## src/rtl/ahb_uart_rx_slave.sv

```systemverilog
// AHB-Lite zero-wait-state slave receiving 8N1 UART frames into a small FIFO.
// Ports:
//   clk, rstn                 clock (rising edge) and asynchronous active-low reset
//   hsel, haddr, htrans,      AHB-Lite address phase (only haddr[3:2] decoded)
//   hwrite, hready
//   hwdata                    write data (data phase)
//   hrdata                    read data, combinational in the read data phase
//   hreadyout, hresp          tied to 1 / 0 (always ready, always OKAY)
//   rx_pin                    UART serial input, idle high
//   rx_irq                    registered, high while the FIFO holds data
// Register map: 0x0 RXDATA (read pops), 0x4 STATUS (write 1 to clear bits 5/6).
module ahb_uart_rx_slave #(
    parameter int unsigned CLK_FRE        = 50,
    parameter int unsigned BAUD_RATE      = 115200,
    parameter int unsigned FIFO_DEPTH     = 4,
    parameter int unsigned AHB_ADDR_WIDTH = 32,
    parameter int unsigned AHB_DATA_WIDTH = 32
) (
    input  logic                      clk,
    input  logic                      rstn,
    input  logic                      hsel,
    input  logic [AHB_ADDR_WIDTH-1:0] haddr,
    input  logic [1:0]                htrans,
    input  logic                      hwrite,
    input  logic                      hready,
    input  logic [AHB_DATA_WIDTH-1:0] hwdata,
    output logic [AHB_DATA_WIDTH-1:0] hrdata,
    output logic                      hreadyout,
    output logic                      hresp,
    input  logic                      rx_pin,
    output logic                      rx_irq
);

    localparam int unsigned CYCLE = CLK_FRE * 1000000 / BAUD_RATE;
    localparam int unsigned HALF  = CYCLE / 2;
    localparam int unsigned CNT_W = $clog2(CYCLE + 1);
    localparam int unsigned PTR_W = $clog2(FIFO_DEPTH);
    localparam int unsigned LVL_W = PTR_W + 1;

    typedef enum logic [1:0] {S_IDLE, S_START, S_DATA, S_STOP} state_t;

    state_t             state, state_nxt;
    logic [CNT_W-1:0]   cnt, cnt_nxt;
    logic [2:0]         bit_idx, bit_idx_nxt;
    logic [7:0]         shift, shift_nxt;
    logic               push_c, frame_set_c;
    logic               rx_meta, rx_s, rx_d;

    logic [7:0]         mem [FIFO_DEPTH];
    logic [PTR_W-1:0]   wr_ptr, rd_ptr;
    logic [LVL_W-1:0]   count, count_nxt;
    logic               empty_c, full_c, pop_c, push_ok_c, ovr_set_c;
    logic               overrun, frame_err;

    logic               dp_valid, dp_write;
    logic [1:0]         dp_addr;
    logic               rd_c, wr_status_c;
    logic [AHB_DATA_WIDTH-1:0] status_c;
    logic               unused_c;

    assign hreadyout = 1'b1;
    assign hresp     = 1'b0;
    assign unused_c  = ^{haddr, hwdata, htrans[0]};

    // Two-flop synchronizer plus one delay stage for falling-edge detection
    always_ff @(posedge clk or negedge rstn) begin
        if (!rstn) begin
            rx_meta <= 1'b1;
            rx_s    <= 1'b1;
            rx_d    <= 1'b1;
        end else begin
            rx_meta <= rx_pin;
            rx_s    <= rx_meta;
            rx_d    <= rx_s;
        end
    end

    // RX FSM state and datapath registers
    always_ff @(posedge clk or negedge rstn) begin
        if (!rstn) begin
            state   <= S_IDLE;
            cnt     <= '0;
            bit_idx <= '0;
            shift   <= '0;
        end else begin
            state   <= state_nxt;
            cnt     <= cnt_nxt;
            bit_idx <= bit_idx_nxt;
            shift   <= shift_nxt;
        end
    end

    // RX FSM next state: sample mid-bit, LSB first
    always_comb begin
        state_nxt   = state;
        cnt_nxt     = cnt + CNT_W'(1);
        bit_idx_nxt = bit_idx;
        shift_nxt   = shift;
        push_c      = 1'b0;
        frame_set_c = 1'b0;
        case (state)
            S_IDLE: begin
                cnt_nxt = '0;
                if (rx_d && !rx_s) state_nxt = S_START;
            end
            S_START: begin
                if (cnt == CNT_W'(HALF - 1)) begin
                    cnt_nxt     = '0;
                    bit_idx_nxt = '0;
                    state_nxt   = rx_s ? S_IDLE : S_DATA;
                end
            end
            S_DATA: begin
                if (cnt == CNT_W'(CYCLE - 1)) begin
                    cnt_nxt     = '0;
                    shift_nxt   = {rx_s, shift[7:1]};
                    bit_idx_nxt = bit_idx + 3'd1;
                    if (bit_idx == 3'd7) state_nxt = S_STOP;
                end
            end
            S_STOP: begin
                if (cnt == CNT_W'(CYCLE - 1)) begin
                    cnt_nxt     = '0;
                    push_c      = rx_s;
                    frame_set_c = !rx_s;
                    state_nxt   = S_IDLE;
                end
            end
            default: state_nxt = S_IDLE;
        endcase
    end

    // AHB address-phase capture
    always_ff @(posedge clk or negedge rstn) begin
        if (!rstn) begin
            dp_valid <= 1'b0;
            dp_write <= 1'b0;
            dp_addr  <= '0;
        end else begin
            dp_valid <= hsel & hready & htrans[1];
            if (hsel & hready & htrans[1]) begin
                dp_write <= hwrite;
                dp_addr  <= haddr[3:2];
            end
        end
    end

    assign rd_c        = dp_valid && !dp_write;
    assign wr_status_c = dp_valid && dp_write && (dp_addr == 2'd1);
    assign empty_c     = (count == '0);
    assign full_c      = (count == LVL_W'(FIFO_DEPTH));
    assign pop_c       = rd_c && (dp_addr == 2'd0) && !empty_c;
    // A full FIFO still accepts a byte when a pop frees a slot in the same cycle
    assign push_ok_c   = push_c && (!full_c || pop_c);
    assign ovr_set_c   = push_c && full_c && !pop_c;

    always_comb begin
        count_nxt = count;
        case ({push_ok_c, pop_c})
            2'b10:   count_nxt = count + LVL_W'(1);
            2'b01:   count_nxt = count - LVL_W'(1);
            default: count_nxt = count;
        endcase
    end

    // FIFO storage needs no reset; validity is tracked by count
    always_ff @(posedge clk) begin
        if (push_ok_c) mem[wr_ptr] <= shift;
    end

    // FIFO pointers, sticky flags and interrupt
    always_ff @(posedge clk or negedge rstn) begin
        if (!rstn) begin
            wr_ptr    <= '0;
            rd_ptr    <= '0;
            count     <= '0;
            overrun   <= 1'b0;
            frame_err <= 1'b0;
            rx_irq    <= 1'b0;
        end else begin
            if (push_ok_c) wr_ptr <= wr_ptr + PTR_W'(1);
            if (pop_c)     rd_ptr <= rd_ptr + PTR_W'(1);
            count  <= count_nxt;
            rx_irq <= (count_nxt != '0);
            if (ovr_set_c)                       overrun <= 1'b1;
            else if (wr_status_c && hwdata[5])   overrun <= 1'b0;
            if (frame_set_c)                     frame_err <= 1'b1;
            else if (wr_status_c && hwdata[6])   frame_err <= 1'b0;
        end
    end

    always_comb begin
        status_c      = '0;
        status_c[0]   = !empty_c;
        status_c[1]   = full_c;
        status_c[4:2] = 3'(count);
        status_c[5]   = overrun;
        status_c[6]   = frame_err;
    end

    // Read mux, zero outside a read data phase
    always_comb begin
        hrdata = '0;
        if (rd_c) begin
            case (dp_addr)
                2'd0:    if (!empty_c) hrdata = AHB_DATA_WIDTH'(mem[rd_ptr]);
                2'd1:    hrdata = status_c;
                default: hrdata = '0;
            endcase
        end
    end

endmodule
```

## config.mk

```make
export PLATFORM = ihp-sg13g2
export DESIGN_NAME = ahb_uart_rx_slave
export DESIGN_NICKNAME = d
export VERILOG_FILES = /design/src/rtl/ahb_uart_rx_slave.sv
export SDC_FILE = /design/constraint.sdc
export NUM_CORES = 1
export LEC_CHECK = 0
export ABC_CLOCK_PERIOD_IN_PS = 1800
export BUFFER_PORTS_ARGS = -buffer_cell sg13g2_buf_1
export CAP_MARGIN = 15
export CORE_ASPECT_RATIO = 1.4
export CORE_MARGIN = 22
export CORE_UTILIZATION = 53
export DETAILED_ROUTE_END_ITERATION = 10
export PLACE_DENSITY = 0.84
export RECOVER_POWER = 50
export SETUP_SLACK_MARGIN = 0.02
export SKIP_LAST_GASP = 1
export SYNTH_ARGS = -nofsm -noshare
export SYNTH_HDL_FRONTEND = slang
export SYNTH_SLANG_ARGS = --single-unit
```

## constraint.sdc

```tcl
create_clock -name clk -period 1.8 [get_ports clk]
set_input_delay 0.18 -clock clk [delete_from_list [all_inputs] [get_ports clk]]
set_output_delay 0.18 -clock clk [all_outputs]
set_load 0.01 [all_outputs]
```

Yosys cells after proc, flatten, opt, wreduce, memory -nomap -nowiden
Memories as Yosys holds them, arrays and structs flattened.
Cells that the tools add are included.
{"block": "totals", "wordCells": 95, "memories": 1, "ram_bits": 32, "ff_bits": 39, "inputBits": 72, "out_inout_bits": 35}
{"block": "op_classes", "add_sub_neg": 6, "eq_ne": 15, "n_reduce_logical": 28, "n_mux": 27, "bitwise_logic": 2}
{"name": "mem", "words": 4, "word_bits": 8, "rd": 1, "rd_clocked_by_memory_dff": 0, "write_ports": 1, "line_no": "49", "source": "logic [7:0] mem [FIFO_DEPTH];"}
{"cell": "32-bit one-hot mux with 2 select lines", "n": 1}
{"cell": "32-bit two-way mux", "n": 1}
{"cell": "9-bit one-hot mux with 3 select lines", "n": 1}
{"cell": "9-bit two-way mux", "n": 2}
{"cell": "2-bit two-way mux", "n": 6}
{"cell": "3-bit one-hot mux with 2 select lines", "n": 2}
{"cell": "1-bit logical AND", "n": 11}
{"cell": "1-bit two-way mux", "n": 10}
{"cell": "2-bit inequality test, second input constant", "n": 5}
{"cell": "9-bit by 1-bit adder with 9-bit output, second input constant", "n": 1}
{"cell": "9-bit by 8-bit equality test with 1-bit output, second input constant", "n": 1}
{"cell": "9-bit equality test, second input constant", "n": 1}
{"cell": "8-bit two-way mux", "n": 1}
{"cell": "2-bit one-hot mux with 4 select lines", "n": 1}
{"cell": "3-bit by 1-bit adder with 3-bit output, second input constant", "n": 2}
{"cell": "2-bit by 1-bit equality test with 1-bit output, second input constant", "n": 3}
{"cell": "2-bit equality test, second input constant", "n": 3}
{"cell": "3-bit equality test, second input constant", "n": 2}
{"cell": "3-bit two-way mux", "n": 2}
{"cell": "2-bit nonzero test", "n": 3}
{"cell": "1-bit zero test", "n": 5}
{"cell": "5-bit AND reduction", "n": 1}
{"cell": "2-bit by 1-bit adder with 2-bit output, second input constant", "n": 2}
{"cell": "2-bit zero test", "n": 2}
{"cell": "8 further kinds", "n": 9}

Logic depth before layout (Yosys ltp)
Gate-level depths: netlist of the first run.
{"block": "logic_depth", "ltp_word": 9, "mapped_depth": 8}

Worst setup path after synthesis of the first run
No wires, ideal clock.
{"block": "synth_path", "kind": "flip-flop to flip-flop", "start": "register cnt[3]", "end": "memory mem[0][0]", "n_path_buf": 1, "path_stages_with_launch": 7, "period_less_slack_ns": 1.359, "setup_ns": 0.122, "required_ns": 1.678, "t_arrival_ns": 1.237, "setup_slack_ns": 0.441, "cell_sequence": "dfrbpq_1 -> nand2b_1 -> nor4_2 -> nand4_1 -> buf_4 -> nor4_2 -> mux2_1"}
{"block": "synth_between", "elab_chain_len": 6}
{"item": "from (decl)", "line_no": "43", "source": "logic [CNT_W-1:0] cnt, cnt_nxt;"}
{"item": "from (signal assigned)", "line_no": "87", "source": "cnt <= cnt_nxt;"}
{"item": "9-bit equality test", "line_no": "122", "source": "if (cnt == CNT_W'(CYCLE - 1)) begin"}
{"item": "1-bit two-way mux", "line_no": "122"}
{"item": "1-bit two-way mux", "line_no": "101", "source": "case (state)"}
{"item": "1-bit logical AND", "line_no": "154", "source": "assign push_ok_c = push_c && (!full_c || pop_c);"}
{"item": "1-bit two-way mux", "line_no": "168", "source": "if (push_ok_c) mem[wr_ptr] <= shift;"}
{"item": "1-bit two-way mux (not written as such)", "line_no": "168"}
{"item": "to (decl)", "line_no": "49"}
No other way between the ends.

Worst setup path in the final report of the first run
{"block": "layout_path", "start": "register rd_ptr[1]", "end": "output port hrdata[3]"}
{"block": "layout_between", "elab_chain_len": 4}
{"item": "from (decl)", "line_no": "50", "source": "logic [PTR_W-1:0] wr_ptr, rd_ptr;"}
{"item": "from (signal assigned)", "line_no": "182", "source": "if (pop_c) rd_ptr <= rd_ptr + PTR_W'(1);"}
{"item": "memory 4 x 8 bit"}
{"item": "8-bit two-way mux", "line_no": "206", "source": "2'd0: if (!empty_c) hrdata = AHB_DATA_WIDTH'(mem[rd_ptr]);"}
{"item": "32-bit one-hot mux with 2 select lines", "line_no": "205", "source": "case (dp_addr)"}
{"item": "32-bit two-way mux", "line_no": "204", "source": "if (rd_c) begin"}
{"item": "to (decl)", "line_no": "27", "source": "output logic [AHB_DATA_WIDTH-1:0] hrdata,"}
No other way between the ends.

==> results of run 1 <==
[cell usage after synthesis, types with 6 or more instances]
master and count:
sg13g2_nand3_1 13, sg13g2_dfrbpq_1 71, sg13g2_mux4_1 8, sg13g2_nand2b_1 8, sg13g2_mux2_1 44, sg13g2_buf_1 33, sg13g2_xnor2_1 8, sg13g2_nor2_1 19
sg13g2_inv_1 19, sg13g2_nand4_1 6, sg13g2_a22oi_1 6, sg13g2_o21ai_1 8, sg13g2_nand2_1 14, sg13g2_nor3_1 7
[critical path, cell delays in order (launching register included)]
cell,delay [ps]
sg13g2_dfrbpq_1,380
sg13g2_buf_1,190
sg13g2_mux4_1,280
sg13g2_a22oi_1,100
sg13g2_inv_1,50
sg13g2_buf_1,90
[registers in the layout, indices dropped and copies added (netlist names)]
| signal | cells |
|---|---|
| wr_ptr | 2 |
| state | 2 |
| dp_valid | 1 |
| rx_s | 1 |
| bit_idx | 3 |
| rd_ptr | 2 |
| shift | 8 |
| rx_meta | 1 |
| frame_err | 1 |
| rx_d | 1 |
| dp_addr | 2 |
| overrun | 1 |
| count | 3 |
| mem | 32 |
| dp_write | 1 |
| rx_irq | 1 |
| cnt | 9 |
[area by class of cell]
type	instances	share of cell area, %
Clock inverter	9	0.685
Timing Repair Buffer	42	4.57
Multi-Input combinational cell	177	33.3
Clock buffer	17	5.48
Sequential cell	71	48.6
Tie cell	58	5.89
Inverter	19	1.45
[power by group through the flow]
stage	combinational [uW]	sequential [uW]	clock, uW
floorplan	69.2	2210	0
global placement	81.5	2220	0
detailed placement	83.9	2220	0
CTS	85.6	2200	1130
global route	103	2200	1200
finish	90.0	2200	1100
[path summary, 6_finish.rpt]
kind                            from          to  slack, ps  cells past startpoint
setup reg to reg              cnt[3]   mem[0][6]        220                      7
setup / recovery           rd_ptr[1]   hrdata[3]        210                      5
hold / removal              haddr[3]  dp_addr[1]         40                      2
max in group asynchronous       rstn    count[1]       1150                      3
hold reg to reg              rx_meta        rx_s        190                      0
min in group asynchronous       rstn    shift[2]        130                      1
[placed cells by master (no fill, tap or decap)]
master and instances:
sg13g2_a21o_1 3, sg13g2_a21oi_1 4, sg13g2_a22oi_1 6, sg13g2_and2_1 3, sg13g2_and3_1 4, sg13g2_and4_1 2
sg13g2_buf_1 37, sg13g2_buf_2 3, sg13g2_buf_4 2, sg13g2_buf_8 16, sg13g2_dfrbpq_1 71, sg13g2_dlygate4sd3_1 1
sg13g2_inv_1 28, sg13g2_mux2_1 44, sg13g2_mux4_1 8, sg13g2_nand2_1 14, sg13g2_nand2b_1 8, sg13g2_nand2b_2 1
sg13g2_nand3_1 13, sg13g2_nand3b_1 3, sg13g2_nand4_1 6, sg13g2_nor2_1 19, sg13g2_nor2_2 1, sg13g2_nor2b_1 1
sg13g2_nor3_1 7, sg13g2_nor4_1 4, sg13g2_nor4_2 3, sg13g2_o21ai_1 8, sg13g2_or4_1 2, sg13g2_tiehi 33
sg13g2_tielo 25, sg13g2_xnor2_1 8, sg13g2_xor2_1 5
[kinds of logic after synthesis]
kind of cell | after synthesis
AND/OR/NAND/NOR | 91
AO/OA/AOI/OAI | 21
multiplexers | 52
buffers and inverters | 55
other | 2
flip-flops | 71
XOR/XNOR | 13
[through the flow]
| stage | power, uW | utilization (%) |
|---|---|---|
| after floorplan | 2280 | - |
| after detailed placement | 2300 | 58.4 |
| after global placement | 2300 | 58.4 |
| final | 3390 | 62.5 |
| after global routing | 3500 | 62.5 |
| after CTS | 3410 | 62.4 |
[routing by layer]
layer | up-vias | track usage, %
Metal2 | 984 | 16.7
Metal5 | - | 0
Metal3 | 55 | 8.25
Metal4 | 0 | 0
Metal1 | 1212 | -
[timing repair]
action	4_1_cts	5_1_grt
setup endpoints to repair	0	4
setup buffers	0	3
gates resized for setup	0	1
hold buffers	1	0
endpoints found under the hold margin	1	0
==> results.txt, run 1 <==
The footprint of the flip-flops and latches is 3480 um2. The layout cell share with drive strength beyond 1 is 6.62%. The final critical-path share of the clock period came out at 88.5%. The synthesized netlist devotes 3.39% of its cell area to compound gates. The simple-gate portion of the synthesized area came out at 14.2%. Counting flops and latches in the post-synthesis netlist gives 71. Measured against the total synthesized area, the mux share comes to 17.6%.

The class of the tightest hold or removal check is in -> reg. The final sum of negative setup slack is 0 ps. The remaining antenna violation count after routing came out at 0. The number of setup violations in the final report is 0. The wire length of the first global-routing pass is approximately 15,000 um. The number of inserted filler cells in the final layout came out at 550. The area of the core came out at 11,400 um2. The number of max-fanout violations in the final report is 1. The run finished, with violations left. The top cell type by area accounts for 55.6% of the synthesized area. Dividing the detail-routed via count by the number of cells gives between 5 and 6. The critical path class is reg -> out.

After synthesis, the netlist uses 31 different library cells. The violation count after the first detailed-route iteration came out at 110. For this design the total switching power over the nets is 500 uW. The cell area after layout came out at just over 7000 um2. The worst-case IR drop observed on VDD is 0.00407 V. Summed over all layers, the global routing overflow is 0.

For this design the top-level I/O count stands at ~110. The count of final hold-check violations is 0. The share of total power consumed by net switching came out at 14.7%. Among all flip-flop cells after synthesis, the most frequent one is sg13g2_dfrbpq_1.

The detailed-routed wire length on Metal4 came out at 333 um. The number of levels the H-tree was split into is 4. At the later pin of the worst-skew pair, clock insertion delay measures 330 ps. The length of routed Metal3 wiring came out at 3860 um. The per-instance average area after synthesis came out at 20.5 um2. The total cell area at the placement stage came out at approximately 6700 um2. The total of buffers placed on input and output ports came out at 19. The root buffer cell chosen for the clock tree is sg13g2_buf_4. The largest fanout of any net on the critical path is 8.

Routed signal wires occupy layers up through Metal4. The minimum setup slack in the final design came out at 207 ps. The final reports fail on max-fanout violations. After synthesis, the largest family of logic cells by area is multiplexers. The worst setup path is captured at a primary output. The via count of the first global-routing pass came out at ~2,300. The maximum number of pins on one net before global-route repair is 17. The worst path arrival time is 1410 ps.

The vertical die dimension is approximately 170 um. The areal power density over the cells came out at ~470 nW/um2. The first-pass iteration count of the detailed router is 4. The worst setup path is launched from a flop. The number of antenna diodes came out at 0. The number of placement rows is 33.

The synthesized netlist devotes 3.01% of its cell area to XOR and XNOR gates. The post-layout net count came out at 458. The total wire length after detailed routing is just under 10,000 um. The post-synthesis sequential area ratio came out at 55.6%. The routed design could run at a clock period as short as about 1600 ps.

For this run, the total global-route usage over all layers was measured as between 5 and 6%. The number of cells produced by synthesis came out at 305. The warning count from the yosys run is 1. In the post-synthesis netlist, the biggest area contributors are sg13g2_dfrbpq_1 (56%), sg13g2_mux2_1 (13%), sg13g2_mux4_1 (4.9%). The placement-stage worst setup slack is 272 ps. Static timing analysis puts the maximum clock frequency at 0.628 GHz. The overall via count from detail_route is 2,251. The number of cells after detailed placement came out at around 360. Setup repair after global routing left no endpoint under its margin. The required arrival time at the worst endpoint came out at ~1600 ps. The count of cells in the finished layout, fillers not included, comes to 393. The die covers 23,400 um2.

The clock-pin slew of the registers on the worst-case setup and hold paths came out at about 30 ps. The synthesis-to-finish area growth came out at 14.2%. The post-synthesis cell type with the largest combined area is sg13g2_dfrbpq_1.

Internal power comes to just under 3000 uW. The clock drives 71 sinks. Hold timing on the final database bottoms out at a slack of 40.1 ps. The sum of net half-perimeters after detailed placement is 7280 um. The width of the chip is around 140 um. Across the run, the number of max-cap violations was 0. The wire length on Metal2 came out at around 5500 um. The initial antenna violation count is 0.

Summing every instance area after synthesis gives ~6300 um2. Routability-driven placement finished with a final weighted congestion of 0.488. The clock buffer count from CTS is 17.

The fraction of power consumed by the clock network is between 30% and 40%. The initial core utilization is between 50% and 60%. The clock tree from TritonCTS is built.

The worst pin sits at a relative slew slack of 87.3%. Summing all multi-input logic gate instances after layout gives 2380 um2. The final routed DRC violation total came out at 0. The number of tapcells came out at 0. The final count of pins violating max slew came out at 0. The fraction of power consumed by combinational cells is 2.7%. The longest clock path from root to sink contains 2 buffers. The leakage power came out at just over 0.3 uW. For the pin with the worst max-slew slack, the measured transition is 318 ps. Sequential cells burn around two thirds of the power. The clock skew after layout is 3.61 ps.

The mean routed wirelength per cell is 24.6 um.
No activity file was read; power rests on OpenSTA's default activity.
==> run 2: changes to the inputs <==
==> config.mk (replaced) <==
export PLATFORM = ihp-sg13g2
export DESIGN_NAME = ahb_uart_rx_slave
export DESIGN_NICKNAME = d
export VERILOG_FILES = /design/src/rtl/ahb_uart_rx_slave.sv
export SDC_FILE = /design/constraint.sdc
export NUM_CORES = 1
export LEC_CHECK = 0
export ABC_CLOCK_PERIOD_IN_PS = 2000
export BUFFER_PORTS_ARGS = -buffer_cell sg13g2_buf_1
export CAP_MARGIN = 15
export CORE_ASPECT_RATIO = 1.4
export CORE_MARGIN = 22
export CORE_UTILIZATION = 55
export DETAILED_ROUTE_END_ITERATION = 10
export PLACE_DENSITY = 0.87
export SETUP_SLACK_MARGIN = 0.02
export SYNTH_ARGS = -nofsm -noshare
export SYNTH_HDL_FRONTEND = slang
export SYNTH_SLANG_ARGS = --single-unit
==> constraint.sdc (replaced) <==
create_clock -name clk -period 2 [get_ports clk]
set_input_delay 0.2 -clock clk [delete_from_list [all_inputs] [get_ports clk]]
set_output_delay 0.2 -clock clk [all_outputs]
set_load 0.01 [all_outputs]
==> results.txt, run 2 (synthesis gave the netlist of run 1 again) <==
The run finished, with violations left. The checks that failed: max-fanout violations. The final count of pins violating max slew is 0 (unchanged). The clock buffer count from CTS is 17 (unchanged). The number of levels the H-tree was split into was 4 (unchanged).

The areal power density over the cells came out at 430 nW/um2 (-9.3%). The maximum count of clock buffers along a single path is 2 (unchanged). The critical path class is reg -> out.

The worst setup path is launched from a flop. The wire length of the first global-routing pass was 15,500 um (+3.0%). The vertical die dimension is 170 um (-1.4%). The violation count after the first detailed-route iteration was 123 (+12%). The initial core utilization is 55.9% (+1.2 points).

The root buffer cell chosen for the clock tree is sg13g2_buf_4. The maximum cell stage delay along the critical path was 390 ps (about the same). The worst setup path is captured at a primary output. The clock-pin slew of the registers on the worst-case setup and hold paths is 30 ps (about the same). The largest registers in the layout are mem (32), cnt (9), shift (8). The number of top-level pins was 107 (unchanged). The leakage power was 0.296 uW (-3.6%). More flip-flops sit in one register than any other, and that register is mem.

The clock skew after layout is 6.14 ps (+2.53 ps). The final routed DRC violation total is 0 (unchanged). The number of cells upsized or downsized after cts is 0 (unchanged).

The worst path arrival time is 1650 ps (+240 ps). The die footprint is 22,800 um2 (-2.6%). The worst IR drop on VDD is 0.00296 V (-27%).

The number of tapcells was 0 (unchanged). The total wire length after detailed routing is 9730 um (+0.83%). The sum of net half-perimeters after detailed placement is 7290 um (+0.13%). The number of inserted filler cells in the final layout is 522 (-5.1%). The layout cell share with drive strength beyond 1 came out at 5.94% (-0.67 points). The number of max-fanout violations in the final report is 1 (unchanged). The number of sinks driven by the clock tree is 71 (unchanged).

The worst-skew pair later-pin latency was 330 ps (about the same). In this run the worst hold path is classified as in -> reg. The post-layout net count came out at 452 (-1.3%).

The count of final hold-check violations came out at 0 (unchanged). The global routing usage summed across all routing layers is 6.21% (+0.23 points). The largest fanout of any net on the critical path is 8 (unchanged). The flip-flop count of the largest register after layout came out at 32 (unchanged).

The signal on the critical path passes through nor2b_1, nand3b_1, nor2_1, a22oi_1, inv_1, buf_1. The achievable clock frequency is around 0.54 GHz. In the layout the commonest cells are sg13g2_dfrbpq_1 (71), sg13g2_mux2_1 (44), sg13g2_buf_1 (35). The clock period minus worst slack is 1850 ps. The width of the chip is 134 um (-1.2%). The per-cell via count in the routed design is 5.80 (+1.2%). The placement-stage worst setup slack came out at 332 ps (+60.5 ps). The final global-route overflow total was 0 (unchanged). The synthesis-to-finish area growth came out at 13.5%. The area of the core came to 11,200 um2 (-2.1%). The final sum of negative setup slack is 0 ps (unchanged). The total of buffers placed on input and output ports is 19 (unchanged). The core utilization of the finished layout was 63.5% (+0.93 points). Setup repair after global routing left no endpoint under its margin. The initial antenna violation count is 0 (unchanged). The worst slew slack as a fraction of its limit came out at 78.5% (-8.8 points). The remaining antenna violation count after routing came out at 0 (unchanged). The final weighted congestion in routability-driven placement is 0.513 (+5.1%). The via count of the first global-routing pass was 2,373 (+3.7%).

The number of placement rows is 33 (unchanged). Leaving out fill and tap cells, the most frequent cell in the layout is sg13g2_dfrbpq_1. The number of setup violations in the final report came out at 0 (unchanged).

The transition at the pin with the smallest max-transition slack is 538 ps (+220 ps). The largest individual stage delay along the critical path comes from the cell sg13g2_nor2_1. The mean routed wirelength per cell came out at 25.1 um (+2.4%). Of the available clock period, the critical path in the final layout requires 92.4%.

The minimum setup slack in the final design was 153 ps (-54.9 ps). The required arrival time at the worst endpoint is 1800 ps (+180 ps). The number of antenna diodes came out at 0 (unchanged). The first-pass iteration count of the detailed router came out at 4 (unchanged). The clock tree from TritonCTS is built.

The kind of cell with the highest combined delay on the critical path is simple AND/OR/NAND/NOR gates. The maximum number of pins on one net before global-route repair is 17 (unchanged). The critical path buffer and inverter count came out at 2 (-1).

The overall via count from detail_route is 2,244 (-0.31%). The overall power consumption is 3060 uW (-9.9%). The number of max-cap violations was 0 (unchanged).
==> run 2: changes by cell type in the layout (fill, tap and decap cells not counted), sizes merged <==
cell,previous run,this run
buf,58,52
==> run 2: final timing paths <==
| check | cells after the start | startpoint | slack (ps) | to |
|---|---|---|---|---|
| max in group asynchronous | 3 | rstn | 1330 | frame_err |
| worst min register to register | 0 | rx_meta | 190 | rx_s |
| worst max-delay path | 6 | dp_valid | 150 | hrdata[6] |
| min in group asynchronous | 1 | rstn | 130 | bit_idx[2] |
| worst max register to register | 6 | cnt[1] | 330 | mem[0][6] |
| worst min-delay path | 2 | haddr[3] | 60 | dp_addr[1] |
==> run 2: layout make-up <==
type / count / area (um2) / share of cell area [%]
tie cells: 58 / 421 / 5.92
multi-input cells: 177 / 2390 / 33.7
repair buffers: 36 / 270 / 3.80
inverters: 19 / 103 / 1.46
clock inverters: 9 / 49.0 / 0.689
clock buffers: 17 / 392 / 5.52
flip-flops and latches: 71 / 3480 / 49.0
==> run 2: power breakdown <==
group          internal (uW)  switching (uW)  total (uW)
Sequential              1960            18.5        1980
Combinational           27.8            53.3        81.1
Clock                    615             383         999
Total                   2600             455        3060
==> run 2: repair_timing <==
item,4_1_cts,5_1_grt
hold buffers,1,0
setup buffers,0,0
endpoints found under the hold margin,1,0
==> run 2: per-layer routing <==
| layer | global-route usage (%) | vias up | wire length [um] |
|---|---|---|---|
| Metal1 | - | 1198 | - |
| Metal2 | 17.3 | 1017 | 5860 |
| Metal4 | 0 | 0 | 131 |
| Metal5 | 0 | - | 0 |
| Metal3 | 8.66 | 29 | 3740 |
==> run 2: per-stage QoR <==
| stage | area [um2] | cells | hold WS, ps |
|---|---|---|---|
| after floorplan | 6670 | 361 | 184 |
| final | 7110 | 387 | 61.6 |
| after CTS | 7110 | 387 | 51.8 |
| after global placement | 6650 | 360 | 185 |
| after global routing | 7110 | 387 | 37.1 |
| after detailed placement | 6650 | 360 | 184 |
==> run 3: changes to the inputs <==
--- a/config.mk
+++ b/config.mk
@@ -5,14 +5,14 @@
 export SDC_FILE = /design/constraint.sdc
 export NUM_CORES = 1
 export LEC_CHECK = 0
-export ABC_CLOCK_PERIOD_IN_PS = 2000
+export ABC_CLOCK_PERIOD_IN_PS = 1660
 export BUFFER_PORTS_ARGS = -buffer_cell sg13g2_buf_1
 export CAP_MARGIN = 15
-export CORE_ASPECT_RATIO = 1.4
+export CORE_ASPECT_RATIO = 1.2
 export CORE_MARGIN = 22
-export CORE_UTILIZATION = 55
+export CORE_UTILIZATION = 48
 export DETAILED_ROUTE_END_ITERATION = 10
-export PLACE_DENSITY = 0.87
+export PLACE_DENSITY = 0.8
 export SETUP_SLACK_MARGIN = 0.02
 export SYNTH_ARGS = -nofsm -noshare
 export SYNTH_HDL_FRONTEND = slang
==> constraint.sdc (replaced) <==
create_clock -name clk -period 1.66 [get_ports clk]
set_input_delay 0.166 -clock clk [delete_from_list [all_inputs] [get_ports clk]]
set_output_delay 0.166 -clock clk [all_outputs]
set_load 0.01 [all_outputs]
==> results.txt, run 3 (synthesis gave the netlist of run 1 again) <==
The flow ran to the end, but the final reports show violations. The final reports fail on max-fanout violations. The layout cell share with drive strength beyond 1 is 7.09% (+1.1 points). The first-pass iteration count of the detailed router was 4 (unchanged). Traced cell by cell, the critical path runs through buf_2, mux4_1, a22oi_1, inv_1, buf_1. The width of the chip came out at 148 um (+10%). The transition at the pin with the smallest max-transition slack came out at 322 ps (-216 ps). The final sum of negative setup slack is 0 ps (unchanged).

The largest registers in the layout are mem (32), cnt (9), shift (8). The worst setup path is captured at a primary output. The total of buffers placed on input and output ports came out at 19 (unchanged). The register-to-register setup slack came to 170 ps (-160 ps). The path with the worst hold slack has its endpoint at dp_addr[0]. In this run the critical register-to-register path is launched from cnt[1].

The global routing usage summed across all routing layers is 5.66% (-0.55 points). Among cell families on the critical path, the largest total delay comes from buffers and inverters. The number of top-level pins came out at 107 (unchanged).

The clock-pin slew of the registers on the worst-case setup and hold paths came out at 30 ps (about the same). The via count of the first global-routing pass came out at 2,459 (+3.6%). The smallest hold slack came out at 31.6 ps (-30.1 ps). The final count of pins violating max slew is 0 (unchanged). The achievable clock frequency came out at 0.664 GHz. The final global-route overflow total is 0 (unchanged). The wire length on Metal2 came out at 5020 um (-14%). The wire length of the first global-routing pass is 15,700 um (+1.3%).

The number of cells on the worst reg-to-reg path is 6 (unchanged). The startpoint type of the worst setup path is a flop. The core utilization of the finished layout came out at 57.2% (-6.3 points). The synthesis-to-finish area growth is 15.0%.

The worst-skew pair later-pin latency came out at 330 ps (about the same). The worst hold path begins at haddr[2]. Leaving out fill and tap cells, the most frequent cells in the layout are sg13g2_dfrbpq_1 (71), sg13g2_mux2_1 (44), sg13g2_buf_1 (36).

In this run the worst hold path is classified as in -> reg. The area of the core came out at 12,600 um2 (+13%). The slowest cell on the critical path is sg13g2_dfrbpq_1.

The remaining antenna violation count after routing came out at 0 (unchanged). The endpoint identified for the worst register-to-register timing path is mem[3][0]. The maximum cell stage delay along the critical path was 300 ps (-90 ps). The maximum number of pins on one net before global-route repair is 17 (unchanged). The number of sinks driven by the clock tree came out at 71 (unchanged).

The number of levels the H-tree was split into came out at 4 (unchanged). The final routed DRC violation total is 0 (unchanged). The leakage power came out at 0.378 uW (+28%).

The number of buffers inserted to repair setup after CTS is 0 (unchanged). The required arrival time at the worst endpoint came out at 1490 ps (-310 ps). Leaving out fill and tap cells, the most frequent cell in the layout is sg13g2_dfrbpq_1. The final critical path takes up 90.7% of the cycle. The number of tapcells is 0 (unchanged). The clock tree root driver cell is sg13g2_buf_4.

The critical path buffer and inverter count is 3 (+1). Setup repair after global routing left no endpoint under its margin. The length of routed Metal3 wiring is 4340 um (+16%). The number of max-cap violations was 0 (unchanged). The violation count after the first detailed-route iteration is 129 (+4.9%).

The total wire length after detailed routing is 9540 um (-2.0%). The vertical die dimension is 169 um (-0.67%). The overall via count from detail_route came out at 2,322 (+3.5%). The number of setup violations in the final report came out at 0 (unchanged). The final weighted congestion in routability-driven placement came to 0.529 (+3.1%). The mean routed wirelength per cell came out at 24.1 um (-4.0%). The flip-flop count of the largest register after layout is 32 (unchanged).

The areal power density over the cells is 511 nW/um2 (+19%). The number of max-fanout violations in the final report is 1 (unchanged). The worst slew slack as a fraction of its limit is 87.2% (+8.6 points). The clock tree from TritonCTS is built.

The number of antenna diodes is 0 (unchanged). The number of placement rows is 32 (-3.0%). The maximum count of clock buffers along a single path came out at 2 (unchanged).

The count of final hold-check violations came out at 0 (unchanged). The die footprint is 25,100 um2 (+9.8%). The highest routing layer actually used is Metal4.

The clock period minus worst slack is ~1500 ps. The initial core utilization is 49.7% (-6.2 points). The detailed-routed wire length on Metal4 came out at 186 um (+42%).

The largest fanout of any net on the critical path is 5 (-3). The worst setup path is of the reg -> out kind. The clock skew after layout came to 3.98 ps (-2.15 ps). The per-cell via count in the routed design is 5.88 (+1.4%).

The worst IR drop on VDD came out at 0.00538 V (+82%). The sum of net half-perimeters after detailed placement is 7220 um (-0.97%). The clock buffer count from CTS came out at 17 (unchanged). The post-layout net count is 460 (+1.8%). The worst path arrival time came to 1340 ps (-310 ps). The number of inserted filler cells in the final layout came out at 638 (+22%). The initial antenna violation count was 0 (unchanged). The number of stages on the worst hold path came to 2 (unchanged). Counting flops per register, the top entry is mem.
==> run 3: through the flow <==
step	instances	setup WS [ps]	cell area [um2]	total power (uW)
floorplan	361	301	6670	2470
global placement	365	222	6690	2500
detailed placement	365	193	6690	2500
CTS	392	29.5	7150	3700
global route	395	51.8	7200	3790
finish	395	155	7200	3680
==> run 3: metal layers <==
metal | global-route usage [%] | up-vias
Metal5 | 0 | -
Metal4 | 0.148 | 0
Metal3 | 8.81 | 31
Metal2 | 14.4 | 1069
Metal1 | - | 1222
==> run 3: worst max-delay path by stage <==
stage | start | to | slack [ps] | cells after the start
2_1_floorplan | cnt[3] | mem[0][0] | 300 | 6
3_3_place_gp | cnt[1] | mem[3][7] | 220 | 6
3_5_place_dp | cnt[1] | mem[3][7] | 190 | 6
4_1_cts | dp_valid | hrdata[6] | 30 | 6
5_1_grt | rd_ptr[1] | hrdata[5] | 50 | 5
6_report | rd_ptr[1] | hrdata[6] | 160 | 5
==> run 3: worst reg2reg max path: cells and delay by family (launching register included) <==
family | cells | stage delay (ps)
buffers and inverters | 1 | 150
and+or+nand+nor | 4 | 840
muxes | 1 | 190
DFF | 1 | 200
==> run 3: report_power, final <==
group / total (uW) / internal, uW / switching (uW)
sequential: 2380 / 2360 / 24.1
clock: 1190 / 741 / 452
combinational: 105 / 38.1 / 66.6
==> run 3: area by class of cell <==
type | count | area, um2 | area share, %
Clock buffer | 17 | 392 | 5.44
Inverter | 19 | 103 | 1.44
Sequential cell | 71 | 3480 | 48.3
Timing Repair Buffer | 44 | 363 | 5.04
Multi-Input combinational cell | 177 | 2400 | 33.3
Tie cell | 58 | 421 | 5.85
Clock inverter | 9 | 49.0 | 0.680
==> run 3: what timing repair did <==
item	CTS	global route
endpoints found under the setup margin	0	6
gates resized for setup	0	1
hold endpoints to repair	1	3
hold buffers	1	3
